===== src/rtl/fpunpack_if.sv =====
// fpunpack_norm_if: valid/ready bus bundle for the operand unpacker.
//   Input side : in_valid, in_ready, in_op[79:0], in_fmt[1:0], in_tag
//   Output side: out_valid, out_ready, out_A[80:0], out_class[4:0], out_snan, out_tag
//   slave  modport: the unpacker itself.
//   master modport: the producer/consumer driving the unpacker.
interface fpunpack_norm_if #(
    parameter int TAG_W = 8
);
    logic             in_valid;
    logic             in_ready;
    logic [79:0]      in_op;
    logic [1:0]       in_fmt;
    logic [TAG_W-1:0] in_tag;
    logic             out_valid;
    logic             out_ready;
    logic [80:0]      out_A;
    logic [4:0]       out_class;
    logic             out_snan;
    logic [TAG_W-1:0] out_tag;

    modport slave (
        input  in_valid, in_op, in_fmt, in_tag, out_ready,
        output in_ready, out_valid, out_A, out_class, out_snan, out_tag
    );

    modport master (
        output in_valid, in_op, in_fmt, in_tag, out_ready,
        input  in_ready, out_valid, out_A, out_class, out_snan, out_tag
    );
endinterface


===== src/rtl/fpunpack_norm.sv =====
// fpunpack_norm: unpacks SNG/DBL/EXT operands into the internal 81-bit
// {sign, exp16 (bias 0x7FFF), mant64 (bit63 = integer bit)} format.
// Denormals are normalised over one or more NORM cycles, SHIFT_STEP bits
// at a time. The result sits in a one-entry holding register (HOLD).
// Ports:
//   clk  - clock
//   rst  - synchronous, active-high reset
//   bus  - fpunpack_norm_if.slave (in_* valid/ready, out_* valid/ready)
// Parameters:
//   TAG_W      - tag width, must match the interface instance
//   SHIFT_STEP - max left shift per NORM cycle (8, 16 or 32)
// Build option:
//   FPUNPK_DAZ_EN - when defined, denormals flush to signed zero
//                   (class denorm) and NORM is never entered.
module fpunpack_norm #(
    parameter int TAG_W      = 8,
    parameter int SHIFT_STEP = 16
) (
    input  logic              clk,
    input  logic              rst,
    fpunpack_norm_if.slave    bus
);
    typedef enum logic [1:0] {IDLE, NORM, HOLD} state_t;

    localparam logic [4:0] C_NAN = 5'b10000, C_INF = 5'b01000, C_NORMAL = 5'b00100,
                           C_DENORM = 5'b00010, C_ZERO = 5'b00001;

    state_t           state_q, state_d;
    logic             sign_q, snan_q;
    logic [15:0]      exp_q;
    logic [63:0]      mant_q;
    logic [4:0]       cls_q;
    logic [TAG_W-1:0] tag_q;

    logic accept;
    assign bus.in_ready = (state_q == IDLE) || (state_q == HOLD && bus.out_ready);
    assign accept       = bus.in_valid && bus.in_ready;

    // ---------------- input decode ----------------
    logic        f_sign, f_ext, e_zero, e_max, jbit, pay_nz;
    logic [15:0] f_exp, f_bias;
    logic [63:0] f_raw;
    logic        d_sign, d_snan, d_norm;
    logic [15:0] d_exp;
    logic [63:0] d_mant;
    logic [4:0]  d_cls;

    always_comb begin
        f_ext  = 1'b0;
        f_sign = 1'b0;
        f_exp  = '0;
        f_raw  = '0;
        f_bias = '0;
        e_zero = 1'b0;
        e_max  = 1'b0;
        case (bus.in_fmt)
            2'b00: begin
                f_sign = bus.in_op[31];
                f_exp  = {8'd0, bus.in_op[30:23]};
                e_zero = (bus.in_op[30:23] == '0);
                e_max  = &bus.in_op[30:23];
                f_raw  = {~e_zero, bus.in_op[22:0], 40'd0};
                f_bias = 16'h7F80;
            end
            2'b01: begin
                f_sign = bus.in_op[63];
                f_exp  = {5'd0, bus.in_op[62:52]};
                e_zero = (bus.in_op[62:52] == '0);
                e_max  = &bus.in_op[62:52];
                f_raw  = {~e_zero, bus.in_op[51:0], 11'd0};
                f_bias = 16'h7C00;
            end
            default: begin
                f_ext  = 1'b1;
                f_sign = bus.in_op[79];
                f_exp  = {1'b0, bus.in_op[78:64]};
                e_zero = (bus.in_op[78:64] == '0);
                e_max  = &bus.in_op[78:64];
                f_raw  = bus.in_op[63:0];
                f_bias = 16'h4000;
            end
        endcase
        // SNG/DBL have an implied J, so jbit can only be 1 at e==0 for EXT
        jbit   = f_raw[63];
        pay_nz = |f_raw[62:0];

        d_sign = f_sign;
        d_exp  = f_exp + f_bias;
        d_mant = f_raw;
        d_cls  = C_NORMAL;
        d_snan = 1'b0;
        d_norm = 1'b0;
        if (f_ext && !e_zero && !jbit) begin
            // unnormal, pseudo-NaN, pseudo-inf: canonical signalling invalid
            d_sign = 1'b1;
            d_exp  = 16'hFFFF;
            d_mant = 64'hC000_0000_0000_0000;
            d_cls  = C_NAN;
            d_snan = 1'b1;
        end else if (e_max) begin
            d_exp  = 16'hFFFF;
            d_mant = {1'b1, f_raw[62:0]};
            d_cls  = pay_nz ? C_NAN : C_INF;
            d_snan = pay_nz && !f_raw[62];
        end else if (e_zero) begin
            if (jbit) begin
                // EXT pseudo-denormal: already has J, just fix the exponent
                d_exp = f_bias + 16'd1;
            end else if (pay_nz) begin
                d_cls = C_DENORM;
`ifdef FPUNPK_DAZ_EN
                d_exp  = '0;
                d_mant = '0;
`else
                d_exp  = f_bias + 16'd1;
                d_norm = 1'b1;
`endif
            end else begin
                d_exp  = '0;
                d_mant = '0;
                d_cls  = C_ZERO;
            end
        end
    end

    // ---------------- normaliser step ----------------
    logic [SHIFT_STEP-1:0] top;
    logic                  top_zero, found;
    logic [5:0]            lz, shamt;

    assign top      = mant_q[63 -: SHIFT_STEP];
    assign top_zero = ~|top;

    always_comb begin
        lz    = '0;
        found = 1'b0;
        for (int i = 0; i < SHIFT_STEP; i++) begin
            if (!found && top[SHIFT_STEP-1-i]) begin
                lz    = 6'(i);
                found = 1'b1;
            end
        end
        shamt = top_zero ? 6'(SHIFT_STEP) : lz;
    end

    // ---------------- FSM ----------------
    always_ff @(posedge clk) begin
        if (rst) state_q <= IDLE;
        else     state_q <= state_d;
    end

    always_comb begin
        state_d = state_q;
        case (state_q)
            IDLE: if (accept) state_d = d_norm ? NORM : HOLD;
            NORM: if (!top_zero) state_d = HOLD;
            HOLD: if (bus.out_ready) state_d = accept ? (d_norm ? NORM : HOLD) : IDLE;
            default: state_d = IDLE;
        endcase
    end

    // ---------------- datapath / holding register ----------------
    always_ff @(posedge clk) begin
        if (rst) begin
            sign_q <= 1'b0;
            exp_q  <= '0;
            mant_q <= '0;
            cls_q  <= '0;
            snan_q <= 1'b0;
            tag_q  <= '0;
        end else if (accept) begin
            sign_q <= d_sign;
            exp_q  <= d_exp;
            mant_q <= d_mant;
            cls_q  <= d_cls;
            snan_q <= d_snan;
            tag_q  <= bus.in_tag;
        end else if (state_q == NORM) begin
            mant_q <= mant_q << shamt;
            exp_q  <= exp_q - {10'd0, shamt};
        end
    end

    assign bus.out_valid = (state_q == HOLD);
    assign bus.out_A     = {sign_q, exp_q, mant_q};
    assign bus.out_class = cls_q;
    assign bus.out_snan  = snan_q;
    assign bus.out_tag   = tag_q;
endmodule

===== src/flat_wrapper.sv =====
// flat-port wrapper written by rule: the top's interface ports become plain ports
module fpunpack_norm_flat 
#(
    parameter int TAG_W      = 8,
    parameter int SHIFT_STEP = 16
)
  (clk, rst, bus_in_valid, bus_in_op, bus_in_fmt, bus_in_tag, bus_out_ready, bus_in_ready, bus_out_valid, bus_out_A, bus_out_class, bus_out_snan, bus_out_tag);
  fpunpack_norm_if #(.TAG_W(TAG_W)) bus_i ();
  input  logic clk;
  input  logic rst;
  input wire logic [$bits(bus_i.in_valid)-1:0] bus_in_valid;
  input wire logic [$bits(bus_i.in_op)-1:0] bus_in_op;
  input wire logic [$bits(bus_i.in_fmt)-1:0] bus_in_fmt;
  input wire logic [$bits(bus_i.in_tag)-1:0] bus_in_tag;
  input wire logic [$bits(bus_i.out_ready)-1:0] bus_out_ready;
  output wire logic [$bits(bus_i.in_ready)-1:0] bus_in_ready;
  output wire logic [$bits(bus_i.out_valid)-1:0] bus_out_valid;
  output wire logic [$bits(bus_i.out_A)-1:0] bus_out_A;
  output wire logic [$bits(bus_i.out_class)-1:0] bus_out_class;
  output wire logic [$bits(bus_i.out_snan)-1:0] bus_out_snan;
  output wire logic [$bits(bus_i.out_tag)-1:0] bus_out_tag;
  assign bus_i.in_valid = bus_in_valid;
  assign bus_i.in_op = bus_in_op;
  assign bus_i.in_fmt = bus_in_fmt;
  assign bus_i.in_tag = bus_in_tag;
  assign bus_i.out_ready = bus_out_ready;
  assign bus_in_ready = bus_i.in_ready;
  assign bus_out_valid = bus_i.out_valid;
  assign bus_out_A = bus_i.out_A;
  assign bus_out_class = bus_i.out_class;
  assign bus_out_snan = bus_i.out_snan;
  assign bus_out_tag = bus_i.out_tag;
  fpunpack_norm #(.TAG_W(TAG_W), .SHIFT_STEP(SHIFT_STEP)) u_core (.clk(clk), .rst(rst), .bus(bus_i));
endmodule

===== config.mk =====
export PLATFORM = ihp-sg13g2
export DESIGN_NAME = fpunpack_norm_flat
export DESIGN_NICKNAME = d
export VERILOG_FILES = /design/src/rtl/fpunpack_if.sv /design/src/rtl/fpunpack_norm.sv /design/src/flat_wrapper.sv
export SDC_FILE = /design/constraint.sdc
export NUM_CORES = 1
export LEC_CHECK = 0
export BUFFER_PORTS_ARGS = -buffer_cell sg13g2_buf_4
export CORE_ASPECT_RATIO = 1.5
export CORE_MARGIN = 25
export CORE_UTILIZATION = 48
export DETAILED_ROUTE_END_ITERATION = 10
export GPL_TIMING_DRIVEN = 1
export PLACE_DENSITY = 0.71
export SLEW_MARGIN = 20
export SYNTH_ARGS = -nofsm -noshare
export SYNTH_HDL_FRONTEND = slang
export SYNTH_SLANG_ARGS = --single-unit
export TNS_END_PERCENT = 20

===== constraint.sdc =====
create_clock -name clk -period 2.2 [get_ports clk]
set_input_delay 0.55 -clock clk [delete_from_list [all_inputs] [get_ports clk]]
set_output_delay 0.55 -clock clk [all_outputs]
set_load 0.01 [all_outputs]

===== ihp-sg13g2_excerpts/config.mk =====
# Excerpt of ihp-sg13g2/config.mk
# A value set with ?= is a default, which the design's own settings replace.
export DONT_USE_CELLS += \
sg13g2_lgcp_1 \
sg13g2_sighold \
sg13g2_slgcp_1 \
sg13g2_dfrbp_2
export CORE_MARGIN ?= 17.5
export PLACE_DENSITY ?= 0.65
export MIN_ROUTING_LAYER    ?= Metal2
export MAX_ROUTING_LAYER    ?= Metal5

===== ihp-sg13g2_excerpts/tech.lef =====
# Excerpt of ihp-sg13g2/lef/sg13g2_tech.lef
LAYER Metal2
  TYPE ROUTING ;
  DIRECTION VERTICAL ;
  PITCH 0.48 ;
  WIDTH 0.20 ;
END Metal2
LAYER Metal3
  TYPE ROUTING ;
  DIRECTION HORIZONTAL ;
  PITCH 0.42 ;
  WIDTH 0.20 ;
END Metal3
LAYER Metal4
  TYPE ROUTING ;
  DIRECTION VERTICAL ;
  PITCH 0.48 ;
  WIDTH 0.20 ;
END Metal4
LAYER Metal5
  TYPE ROUTING ;
  DIRECTION HORIZONTAL ;
  PITCH 0.42 ;
  WIDTH 0.20 ;
END Metal5
# Excerpt of ihp-sg13g2/lef/sg13g2_stdcell.lef
SITE CoreSite
  CLASS CORE ;
  SIZE 0.48 BY 3.78 ;
END CoreSite

===== ihp-sg13g2_excerpts/setRC.tcl =====
# Excerpt of ihp-sg13g2/setRC.tcl
# Resistance in kohm and capacitance in pF, per um of wire. Final timing uses extracted values instead.
set_layer_rc -layer Metal2 -resistance 2.53519E-03 -capacitance 1.69121E-04
set_layer_rc -layer Metal3 -resistance 1.54329E-03 -capacitance 1.82832E-04
set_layer_rc -layer Metal4 -resistance 6.31424E-04 -capacitance 1.66454E-04
set_layer_rc -layer Metal5 -resistance 6.84051E-04 -capacitance 8.57431E-05
set_wire_rc -signal -resistance 2.07259E-03 -capacitance 1.73072E-04
set_wire_rc -clock -resistance 2.48603E-03 -capacitance 1.44812E-04

===== ihp-sg13g2_excerpts/cells.lib =====
/* An excerpt, not the whole library; the values are those that the flow read. It holds, for a
   selection of cell families, the type with the most instances after synthesis (run 1). It also
   covers part of the worst setup path after synthesis (run 1). Some of that path's arcs have their
   delay table, in full. The other tables are samples, cut to their first index points. Other cells,
   attributes and tables are omitted. */
/* ihp-sg13g2/lib/sg13g2_stdcell_typ_1p20V_25C.lib */
library (sg13g2_stdcell_typ_1p20V_25C) {
  delay_model : table_lookup;
  capacitive_load_unit (1,pf);
  leakage_power_unit : "1pW";
  time_unit : "1ns";
  voltage_unit : "1V";
  input_threshold_pct_fall : 50;
  input_threshold_pct_rise : 50;
  nom_temperature : 25;
  nom_voltage : 1.2;
  output_threshold_pct_fall : 50;
  output_threshold_pct_rise : 50;
  slew_lower_threshold_pct_fall : 20;
  slew_lower_threshold_pct_rise : 20;
  slew_upper_threshold_pct_fall : 80;
  slew_upper_threshold_pct_rise : 80;
  operating_conditions (sg13g2_stdcell_typ_1p20V_25C) {
    process : 1;
    temperature : 25;
    voltage : 1.2;
  }
  power_lut_template (POWER_7x7ds1) {
    variable_1 : input_transition_time;
    variable_2 : total_output_net_capacitance;
  }
  lu_table_template (TIMING_DELAY_7x7ds1) {
    variable_1 : input_net_transition;
    variable_2 : total_output_net_capacitance;
  }
  power_lut_template (passive_POWER_7x1ds1) {
    variable_1 : input_transition_time;
  }
  cell (sg13g2_buf_1) {
    area : 7.2576;
    cell_leakage_power : 110.317;
    pin (X) {
      direction : "output";
      function : "A";
      max_capacitance : 0.3;
      timing () {
        related_pin : "A";
        timing_sense : positive_unate;
        timing_type : combinational;
        cell_fall (TIMING_DELAY_7x7ds1) {
          index_1 ("0.0186, 0.0966, 0.174, 0.3294, 0.6408, 1.263, 2.5074");
          index_2 ("0.001, 0.0234, 0.039, 0.0648, 0.108, 0.18, 0.3");
          values ( \
            "0.0526983, 0.107891, 0.142774, 0.200168, 0.296146, 0.455843, 0.722237", \
            "0.0854813, 0.142136, 0.177085, 0.234525, 0.330515, 0.491617, 0.756459", \
            "0.105421, 0.163464, 0.198522, 0.256115, 0.352066, 0.511884, 0.778005", \
            "0.132725, 0.194589, 0.229552, 0.287209, 0.383192, 0.54323, 0.809102", \
            "0.16867, 0.237272, 0.27227, 0.32979, 0.425438, 0.585066, 0.851331", \
            "0.212305, 0.292907, 0.329177, 0.387075, 0.482603, 0.641712, 0.908017", \
            "0.262584, 0.362418, 0.402889, 0.463657, 0.559591, 0.719389, 0.985341" \
          );
        }
      }
    }
    pin (A) {
      direction : "input";
      capacitance : 0.00226339;
    }
  }
  cell (sg13g2_dfrbpq_1) {
    area : 48.9888;
    cell_leakage_power : 510.516;
    pin (Q) {
      direction : "output";
      function : "IQ";
      max_capacitance : 0.3;
    }
    pin (CLK) {
      direction : "input";
      capacitance : 0.00276968;
      internal_power () {
        rise_power (passive_POWER_7x1ds1) {
          index_1 ("0.0186, 0.0966");
          values ( \
            "0.0110468, 0.0106605" \
          );
        }
      }
    }
    pin (D) {
      direction : "input";
      capacitance : 0.00141962;
    }
    pin (RESET_B) {
      direction : "input";
      capacitance : 0.00508666;
    }
    ff (IQ,IQN) {
      clear : "RESET_B'";
      clocked_on : "CLK";
      next_state : "D";
    }
  }
  cell (sg13g2_mux2_1) {
    area : 18.144;
    cell_leakage_power : 246.339;
    pin (X) {
      direction : "output";
      function : "(!S*A0)+(S*A1)";
      max_capacitance : 0.3;
      internal_power () {
        related_pin : "S";
        rise_power (POWER_7x7ds1) {
          index_1 ("0.0186, 0.0966");
          index_2 ("0.001, 0.0234");
          values ( \
            "0.00907677, 0.00945737", \
            "0.00898543, 0.00934673" \
          );
        }
      }
    }
    pin (A0) {
      direction : "input";
      capacitance : 0.00278055;
    }
    pin (A1) {
      direction : "input";
      capacitance : 0.00288461;
    }
    pin (S) {
      direction : "input";
      capacitance : 0.00505031;
    }
  }
  cell (sg13g2_o21ai_1) {
    area : 9.072;
    cell_leakage_power : 126.64;
    pin (Y) {
      direction : "output";
      function : "!((A1+A2)*B1)";
      max_capacitance : 0.3;
      timing () {
        related_pin : "A2";
        timing_sense : negative_unate;
        timing_type : combinational;
        cell_rise (TIMING_DELAY_7x7ds1) {
          index_1 ("0.0186, 0.0966, 0.174, 0.3294, 0.6408, 1.263, 2.5074");
          index_2 ("0.001, 0.0234, 0.039, 0.0648, 0.108, 0.18, 0.3");
          values ( \
            "0.0584838, 0.216364, 0.323736, 0.501108, 0.797254, 1.29094, 2.11355", \
            "0.0878974, 0.251992, 0.359716, 0.537206, 0.834034, 1.32767, 2.1505", \
            "0.108542, 0.286795, 0.394957, 0.572486, 0.869307, 1.3633, 2.186", \
            "0.138326, 0.351492, 0.466028, 0.646014, 0.942668, 1.43697, 2.25916", \
            "0.182284, 0.454787, 0.590403, 0.787454, 1.09313, 1.58775, 2.4096", \
            "0.246029, 0.602823, 0.773941, 1.01491, 1.36082, 1.8818, 2.7062", \
            "0.341258, 0.812032, 1.03885, 1.34698, 1.78162, 2.39048, 3.28783" \
          );
        }
      }
    }
    pin (A1) {
      direction : "input";
      capacitance : 0.00337155;
    }
    pin (A2) {
      direction : "input";
      capacitance : 0.0033406;
    }
    pin (B1) {
      direction : "input";
      capacitance : 0.00320963;
    }
  }
}

* Use of the excerpt's cells after synthesis (run 1)
** Cells by type
- mux2_1 :: count 143, area 2594.6 um2
- buf_1 :: count 142, area 1030.6 um2
- o21ai_1 :: count 133, area 1206.6 um2
- dfrbpq_1 :: count 97, area 4751.9 um2
- types not in the excerpt (35) :: count 860, area 11239.8 um2
- total :: count 1375, area 20823.5 um2

* Slew, load and delay along the worst setup path after synthesis (run 1)
OpenSTA, ideal clock, no wires.
** Start of the path
- Path kind :: input port to flip-flop
- Input arrival :: 0.5500 ns
** Arc by arc
- buf_2 :: timing arc A to X, edge in and out rise to rise, input transition 0.0000 ns, output load 0.0213 pF, cell delay 0.0781 ns, output arrival 0.6281 ns
- buf_4 :: timing arc A to X, edge in and out rise to rise, input transition 0.0539 ns, output load 0.0510 pF, cell delay 0.1308 ns, output arrival 0.7589 ns
- mux2_2 :: timing arc S to X, edge in and out rise to fall, input transition 0.0674 ns, output load 0.0028 pF, cell delay 0.1840 ns, output arrival 0.9429 ns
- mux2_2 :: timing arc A1 to X, edge in and out fall to fall, input transition 0.0369 ns, output load 0.0059 pF, cell delay 0.1344 ns, output arrival 1.0774 ns
- nor4_1 :: timing arc B to Y, edge in and out fall to rise, input transition 0.0412 ns, output load 0.0031 pF, cell delay 0.1438 ns, output arrival 1.2211 ns
- nand4_1 :: timing arc C to Y, edge in and out rise to fall, input transition 0.1184 ns, output load 0.0082 pF, cell delay 0.1692 ns, output arrival 1.3903 ns
- or4_1 :: timing arc B to X, edge in and out fall to fall, input transition 0.1341 ns, output load 0.0022 pF, cell delay 0.2222 ns, output arrival 1.6125 ns
- buf_1 :: timing arc A to X, edge in and out fall to fall, input transition 0.0404 ns, output load 0.0145 pF, cell delay 0.0954 ns, output arrival 1.7080 ns
- o21ai_1 :: timing arc A2 to Y, edge in and out fall to rise, input transition 0.0542 ns, output load 0.0030 pF, cell delay 0.0866 ns, output arrival 1.7946 ns
- a221oi_1 :: timing arc A2 to Y, edge in and out rise to fall, input transition 0.0720 ns, output load 0.0061 pF, cell delay 0.1013 ns, output arrival 1.8959 ns
- nor3_1 :: timing arc B to Y, edge in and out fall to rise, input transition 0.1004 ns, output load 0.0035 pF, cell delay 0.1196 ns, output arrival 2.0155 ns
- o21ai_1 :: timing arc A1 to Y, edge in and out rise to fall, input transition 0.0903 ns, output load 0.0014 pF, cell delay 0.0730 ns, output arrival 2.0885 ns
** At the end point
- Arrival time :: 2.0885 ns
- Data required time :: 2.0762 ns
- Slack :: -0.0122 ns

==> results.toml, run 1 <==
[logic_synthesis]
synth_ff_type = "dfrbpq_1"
yosysWarnings = 1
synth_common_cells = "143 x mux2_1, 142 x buf_1, 133 x o21ai_1"
mappedNetlistArea_um2 = 20800
synthCells = 1375
syn_area_per_cell_um2 = 15.1
yosysTopAreaCell = "dfrbpq_1"
synthTopCellsByArea = "dfrbpq_1 23%, mux2_1 12%, mux4_1 11%, o21ai_1 5.8%, buf_1 4.9%"
yosysUniqueCellTypes = 39
ys_seq_elements = 97
synth_top_area_frac = 0.228
seq_area_frac_synth = 0.228
post-synth-top-count-cell = "mux2_1"

[placed_design]
post-dp-hpwl_mm = 59.9
port_buffers = 190
dp_slack_ps = -164
gp_congestion = 0.662

[clock_network]
cts_root_buf = "buf_8"
numCtsBuffers = 17
clock_latency_ps = 310
cts_tree = "built"
cts_buffer_depth = 2
htree_num_levels = 4
path_clk_slew_ps = 30
holdBufCountCts = 0
clock_sinks = 97

[sta]
timing.final.crit_period_ps = 2140
fin_skew_ps = 5.81
fanout_violations = 1
max_freq_mhz = 467
slew_violations = 0
hold_viol = 0
slew_headroom = 0.836
finalSetupViolCount = 0
fin_crit_sh = 0.974
setup_tns_ps = 0
worst_slew_pin_slew_ps = 410
final.setup.worst_slack_ps = 58.1

[final_layout]
final_util = 0.599
num-fill-cells = 2351
drive_gt1_frac = 0.188
syn2layout_area_growth_pct = 23.5
antenna_cells = 0
fin_nets = 1914

[floorplan]
well_tap_count = 0
die_h_um = 305
fp.dieW_um = 220
dieArea_um2 = 67100
start_util = 0.485
ios = 191
core-area_um2 = 42900
rows = 67

[setup_path]
worstSetupStartpointType = "register"
critPathLaunch = "u_core.mant_q[54]"
path_class = "reg2reg"
crit_required_ps = 2390
r2r_cells = 12
crit_end = "u_core.mant_q[50]"
timing.rr.start = "u_core.mant_q[54]"
cp-end-kind = "register"
worstReg2RegEnd = "u_core.mant_q[50]"
critPathArrivalTime_ps = 2330
r2r_slack_ps = 60
crit_fanout = 5

[detailed_routing]
drt_first_pass_iters = 5
wl_metal4_mm = 11.4
wl_metal2_mm = 31.1
wl_metal3_mm = 29.3
ant_nets = 0
vias = 13579
wl_mm = 72.0
vias_per_cell = 7.41
drc = 0
drt-initial-drc-count = 1582
routedWlPerCell_um = 39.3

[power]
ir_drop_v = 0.0117
power_leakage_nw = 1240
power_density_nw_per_um2 = 364

[min_path]
hold_path_depth = 2
hp-class = "reg2reg"

[run_status]
violations = "max-fanout violations"
status = "finished, violations left"

[grt]
grt_pass1_wl_mm = 103
grt_usage = 0.140
grt_pass1_vias = 12939
overflow = 0
antenna_found_initial = 0
grt_max_degree = 17

[run]
cap_viol_max_count = 0
power breakdown:
| part | total (W) | switching (W) | internal (W) |
|---|---|---|---|
| Combinational | 0.00485 | 0.00228 | 0.00257 |
| Sequential | 0.00274 | 0.000160 | 0.00258 |
| Clock | 0.00176 | 0.000644 | 0.00111 |
worst max-delay path, stage by stage (launching register included):
cell	delay, ps
dfrbpq_2	210
nor2b_1	90
o21ai_1	110
a21oi_1	140
nor2_2	230
buf_4	170
buf_8	80
buf_2	140
mux4_1	280
mux2_1	170
a21o_1	130
a221oi_1	170
nor4_2	100
cell usage in the layout, fill, tap and decap left out, drive strengths merged:
master	count
xnor2	6
nand4	22
and4	2
o21ai	133
nor4	39
tiehi	97
nand3	26
a221oi	68
and3	5
mux2	154
or4	7
a21oi	93
or3	3
nand3b	4
buf	571
and2	14
nand2b	32
nor2b	22
a22oi	59
or2	11
nor2	84
inv	52
mux4	62
nand2	97
a21o	20
dfrbpq	97
nor3	53
timing repair:
item / 4_1_cts / 5_1_grt
setup endpoints to repair: 3 / 61
pin swaps: 4 / 10
setup buffers: 7 / 23
resized for setup: 2 / 31
flip-flops by register name, indices dropped and copies added (netlist names):
name                  flops
u_core.exp_q             16
u_core.state_q            2
u_core.bus.out_snan       1
u_core.bus.out_class      5
u_core.sign_q             1
u_core.bus.out_tag        8
u_core.mant_q            64
through the flow:
step | total power [W] | hold WS, ps | instance area, um^2 | std cells
detailed placement | 0.00736 | 297 | 24500 | 1771
floorplan | 0.00610 | 298 | 21500 | 1471
global placement | 0.00731 | 290 | 24500 | 1770
finish | 0.00935 | 303 | 25700 | 1833
global route | 0.00969 | 324 | 25700 | 1833
CTS | 0.00916 | 307 | 25400 | 1810
worst min-delay path by stage:
stage                             from                      end
3_5_place_dp     u_core.bus.out_tag[6]    u_core.bus.out_tag[6]
2_1_floorplan  u_core.bus.out_class[3]  u_core.bus.out_class[3]
3_3_place_gp     u_core.bus.out_tag[0]    u_core.bus.out_tag[0]
6_report       u_core.bus.out_class[3]  u_core.bus.out_class[3]
4_1_cts          u_core.bus.out_tag[6]    u_core.bus.out_tag[6]
5_1_grt          u_core.bus.out_tag[1]    u_core.bus.out_tag[1]
metal layers:
metal	vias to the layer above	global-route usage	part of all wire
Metal1	6024	-	-
Metal2	6336	0.342	0.43
Metal3	1185	0.199	0.41
Metal4	34	0.0357	0.16
Metal5	-	0.000625	0.0030
cell type report:
cell class | count | area [um^2] | share of cell area
clock buffer | 17 | 749 | 0.0291
clock inverter | 15 | 81.6 | 0.00318
timing repair buffer | 554 | 6100 | 0.237
multi-input combinational | 1016 | 13100 | 0.510
tie | 97 | 704 | 0.0274
inverter | 37 | 203 | 0.00790
sequential | 97 | 4760 | 0.185
logic make-up after synthesis:
family,count (synthesis),share of synthesized area
buffers and inverters,261,0.146
xor gates and xnor gates,6,0.00418
DFF,97,0.228
other,1,0.000349
and+or+nand+nor,421,0.183
AOI/OAI and AO/OA,373,0.190
muxes,216,0.249
(Power assumes the default switching activity.)
==> run 2, diff against run 1 <==
--- a/config.mk
+++ b/config.mk
@@ -11,7 +11,7 @@
 export CORE_UTILIZATION = 48
 export DETAILED_ROUTE_END_ITERATION = 10
 export GPL_TIMING_DRIVEN = 1
-export PLACE_DENSITY = 0.71
+export PLACE_DENSITY = 0.78
 export SLEW_MARGIN = 20
 export SYNTH_ARGS = -nofsm -noshare
 export SYNTH_HDL_FRONTEND = slang
==> run 2 against run 1 <==
Net effect: the run still ends with max-fanout violations unresolved; non-clock buffer count shrank 31; cell count fell by 1.7%; sequential share of layout area increased by 0.30 points; fmax fell by 1.0%; combinational power down 2%; hold slack gained 5.1 ps; critical path depth fell by 1; critical path type unchanged; largest power group unchanged.
==> results.toml, run 2 (same netlist as run 1, synthesis figures left out) <==
[setup_path]
crit_required_ps = 2340
cp-end-kind = "register"
path_class = "reg2reg"
critPathArrivalTime_ps = 2300
r2r_cells = 11
timing.rr.start = "u_core.mant_q[50]"
r2r_slack_ps = 40
crit_fanout = 7
worstReg2RegEnd = "u_core.mant_q[52]"
worstSetupStartpointType = "register"

[clock_network]
cts_tree = "built"
htree_num_levels = 4
clock_sinks = 97
clock_latency_ps = 320
path_clk_slew_ps = 30
cts_buffer_depth = 2
cts_root_buf = "buf_8"
numCtsBuffers = 17

[placed_design]
placed_area_um2 = 24300
port_buffers = 190
post-dp-hpwl_mm = 58.9
gp_congestion = 0.645

[floorplan]
rows = 67
dieArea_um2 = 67100
ios = 191
well_tap_count = 0
start_util = 0.485
fp.dieW_um = 220
die_h_um = 305
core-area_um2 = 42900

[min_path]
hold_path_depth = 2
hold_end = "u_core.bus.out_tag[5]"
hp-class = "reg2reg"
holdCritStartpoint = "u_core.bus.out_tag[5]"

[detailed_routing]
routedWlPerCell_um = 39.1
vias_per_cell = 7.57
drc = 0
wl_mm = 70.5
ant_nets = 0
drt_first_pass_iters = 6
vias = 13633
drt-initial-drc-count = 1863

[power]
power_density_nw_per_um2 = 364
power_leakage_nw = 1270
ir_drop_v = 0.00608
power.total_w = 0.00922

[run_status]
violations = "max-fanout violations"
status = "finished, violations left"

[sta]
setup_tns_ps = 0
slew_headroom = 0.801
finalSetupViolCount = 0
hold_viol = 0
worst_slew_pin_slew_ps = 498
max_freq_mhz = 462
timing.final.crit_period_ps = 2160
slew_violations = 0
fin_skew_ps = 7.53
fin_crit_sh = 0.984
fanout_violations = 1
hold_ws_ps = 308

[final_layout]
antenna_cells = 0
largest_register_ffs = 64
drive_gt1_frac = 0.187
syn2layout_area_growth_pct = 21.6
final_util = 0.590
fin_area_um2 = 25300
top_register = "u_core.mant_q"
final_common_cell = "buf_1"
fin_nets = 1883
mostFrequentLayoutCells = "253 x buf_1, 203 x buf_4, 142 x mux2_1"

[grt]
grt_pass1_vias = 12694
antenna_found_initial = 0
grt_max_degree = 17
grt_usage = 0.137
grt_pass1_wl_mm = 101
overflow = 0

[run]
cap_viol_max_count = 0
## run 2: timing repair
item                                    CTS  global route
resized for setup                         5            21
setup buffers                             1            11
pin swaps                                 2            14
hold buffers                              0             0
endpoints found under the setup margin   21            31
## run 2: worst max-delay path: stages, from the launching register on
cell and delay, ps:
dfrbpq_1 250, nor2_1 190, nand4_1 230, a21oi_2 140, nor2_2 120, buf_8 130
buf_8 90, mux4_1 210, mux2_1 170, mux2_1 130, nand2_1 80, a221oi_1 250
## run 2: area by class of cell
type | count | area [um^2]
multi-input combinational | 1016 | 13100
tie | 97 | 704
inverter | 37 | 203
timing repair buffer | 523 | 5740
clock inverter | 15 | 81.6
sequential | 97 | 4760
fill | 2306 | 17600
clock buffer | 17 | 749
## run 2: how the worst max path moves through the flow
stage	start	end	slack [ps]
after floorplan	bus_in_fmt[0]	u_core.exp_q[0]	10
after global placement	bus_in_fmt[0]	u_core.exp_q[13]	-40
after detailed placement	bus_in_fmt[0]	u_core.exp_q[7]	-100
after CTS	u_core.mant_q[53]	u_core.exp_q[9]	10
after global routing	u_core.mant_q[52]	u_core.mant_q[17]	-30
final	u_core.mant_q[50]	u_core.mant_q[52]	40
## run 2: routing by layer
layer	routed length, um	GRT usage
Metal5	423	0
Metal4	13300	0.0466
Metal3	27900	0.192
Metal2	28800	0.329
## run 2: report_power, final
part           internal, W  total, W  switching [W]
sequential         0.00258   0.00275       0.000166
clock              0.00111   0.00174       0.000622
combinational      0.00247   0.00473        0.00226
total              0.00617   0.00922        0.00305
## run 2: through the flow
stage	worst slack, ps	instances
final	35.6	1802
after floorplan	10.6	1471
after global placement	-42.8	1758
after global routing	-29.2	1802
after CTS	12.6	1791
after detailed placement	-100	1758
==> run 3, diff against run 2 <==
==> constraint.sdc (replaced) <==
create_clock -name clk -period 2.2 [get_ports clk]
set_input_delay 0.22 -clock clk [delete_from_list [all_inputs] [get_ports clk]]
set_output_delay 0.22 -clock clk [all_outputs]
set_load 0.01 [all_outputs]
==> run 3 against run 2 <==
Net effect: the run still ends with max-fanout violations unresolved; sequential power about the same; die area unchanged; global-route usage down 0.18 points; via count decreased by 2.3%; sequential share of layout area up 0.60 points; register-to-register slack lost 20 ps; combinational power shrank 4.4%; total power fell by 2.2%; clock power about the same; critical path depth grew 3; critical endpoint is now u_core.mant_q[14].
==> results.toml, run 3 (same netlist as run 1, synthesis figures left out) <==
[sta]
fanout_violations = 1
worst_slew_pin_slew_ps = 554
final.setup.worst_slack_ps = 19.6
max_freq_mhz = 459
fin_skew_ps = 8.45
slew_violations = 0
fin_crit_sh = 0.991
finalSetupViolCount = 0
timing.final.crit_period_ps = 2180
slew_headroom = 0.779
hold_viol = 0

[floorplan]
fp.dieW_um = 220
die_h_um = 305
rows = 67
ios = 191
dieArea_um2 = 67100
core-area_um2 = 42900
start_util = 0.485
well_tap_count = 0

[clock_network]
htree_num_levels = 4
path_clk_slew_ps = 30
cts_root_buf = "buf_8"
clock_latency_ps = 310
clock_sinks = 97
holdBufCountCts = 0
numCtsBuffers = 17
cts_buffer_depth = 2
cts_tree = "built"

[setup_path]
crit_fanout = 8
path_class = "reg2reg"
crit_required_ps = 2380
timing.critical_path.cells = "buf_1 -> o21ai_1 -> buf_2 -> buf_1 -> a21o_1 -> nand2_1 -> buf_8 -> buf_8 -> buf_1 -> nand3_1 -> nand2b_2 -> mux2_1 -> a221oi_1 -> nor2_1"
critPathArrivalTime_ps = 2370
crit_top_cell = "buf_1"
cp-end-kind = "register"
worstSetupStartpointType = "register"
crit_slowest_cell = "a221oi_1"
max_stage_delay_ps = 300

[grt]
grt_pass1_wl_mm = 99.9
antenna_found_initial = 0
grt_usage = 0.135
grt_pass1_vias = 12432
grt_max_degree = 17
overflow = 0

[final_layout]
final_common_cell = "buf_1"
mostFrequentLayoutCells = "201 x buf_1, 196 x buf_4, 141 x mux2_1"
antenna_cells = 0
syn2layout_area_growth_pct = 17.6
largest_register_ffs = 64
fin_nets = 1804
top_register = "u_core.mant_q"
final_cell_count_no_fill = 1723
fin_area_um2 = 24500
drive_gt1_frac = 0.174

[detailed_routing]
vias = 13317
vias_per_cell = 7.73
routedWlPerCell_um = 40.5
drt_first_pass_iters = 5
drt-initial-drc-count = 1843
ant_nets = 0
wl_mm = 69.8
drc = 0

[placed_design]
dp_slack_ps = 40.7
gp_congestion = 0.656
numPlacedInstances = 1685
placed_area_um2 = 23600
port_buffers = 190
post-dp-hpwl_mm = 58.0

[power]
power_density_nw_per_um2 = 368
power_leakage_nw = 1310
ir_drop_v = 0.00716

[min_path]
hp-class = "in2reg"

[run_status]
violations = "max-fanout violations"
status = "finished, violations left"

[run]
cap_viol_max_count = 0
run 3: metrics by stage:
| stage | setup TNS (ps) | power (W) | utilization | hold WS, ps |
|---|---|---|---|---|
| after floorplan | 0 | 0.00610 | - | 298 |
| after global placement | 0 | 0.00705 | 0.549 | 289 |
| after detailed placement | 0 | 0.00711 | 0.549 | 300 |
| after CTS | 0 | 0.00888 | 0.569 | 51.2 |
| after global routing | -107 | 0.00931 | 0.571 | 25.3 |
| final | 0 | 0.00902 | 0.571 | 73.8 |
run 3: final cells by class:
cell class,count,area [um^2]
Clock inverter,15,81.6
Sequential cell,97,4760
Tie cell,97,704
Clock buffer,17,749
Timing Repair Buffer,444,4950
Inverter,37,203
Fill cell,2370,18400
Multi-Input combinational cell,1016,13100
run 3: per-layer routing:
metal / vias up / GRT usage / routed length (um)
Metal2: 6124 / 0.325 / 28600
Metal1: 5792 / - / -
Metal4: 64 / 0.0447 / 12700
Metal3: 1337 / 0.190 / 28100
Metal5: - / 0.000678 / 425
run 3: what timing repair did:
| item | in CTS | in global routing |
|---|---|---|
| gates resized for setup | 1 | 11 |
| pin swaps | 0 | 7 |
| setup buffers | 0 | 6 |
| endpoints found under the setup margin | 1 | 32 |
run 3: path summary, 6_finish.rpt:
kind | start | end | slack (ps) | cells after the start
hold reg to reg | u_core.bus.out_tag[2] | u_core.bus.out_tag[2] | 300 | 2
setup / recovery | u_core.mant_q[53] | u_core.mant_q[14] | 20 | 14
setup reg to reg | u_core.mant_q[53] | u_core.mant_q[14] | 20 | 14
hold / removal | bus_in_tag[6] | u_core.bus.out_tag[6] | 70 | 3
run 3: report_power, final:
part           switching, W  internal (W)  total, W
Clock              0.000632       0.00111   0.00175
Combinational       0.00221       0.00231   0.00452
Sequential         0.000165       0.00258   0.00275
Total               0.00301       0.00600   0.00902
run 3: critical path: cells and delay by family (launching register included):
kind | cells | cell delay (ps)
AND/OR/NAND/NOR | 4 | 370
flip-flops | 1 | 210
buffers and inverters | 6 | 690
AO/OA/AOI/OAI | 3 | 600
multiplexers | 1 | 180
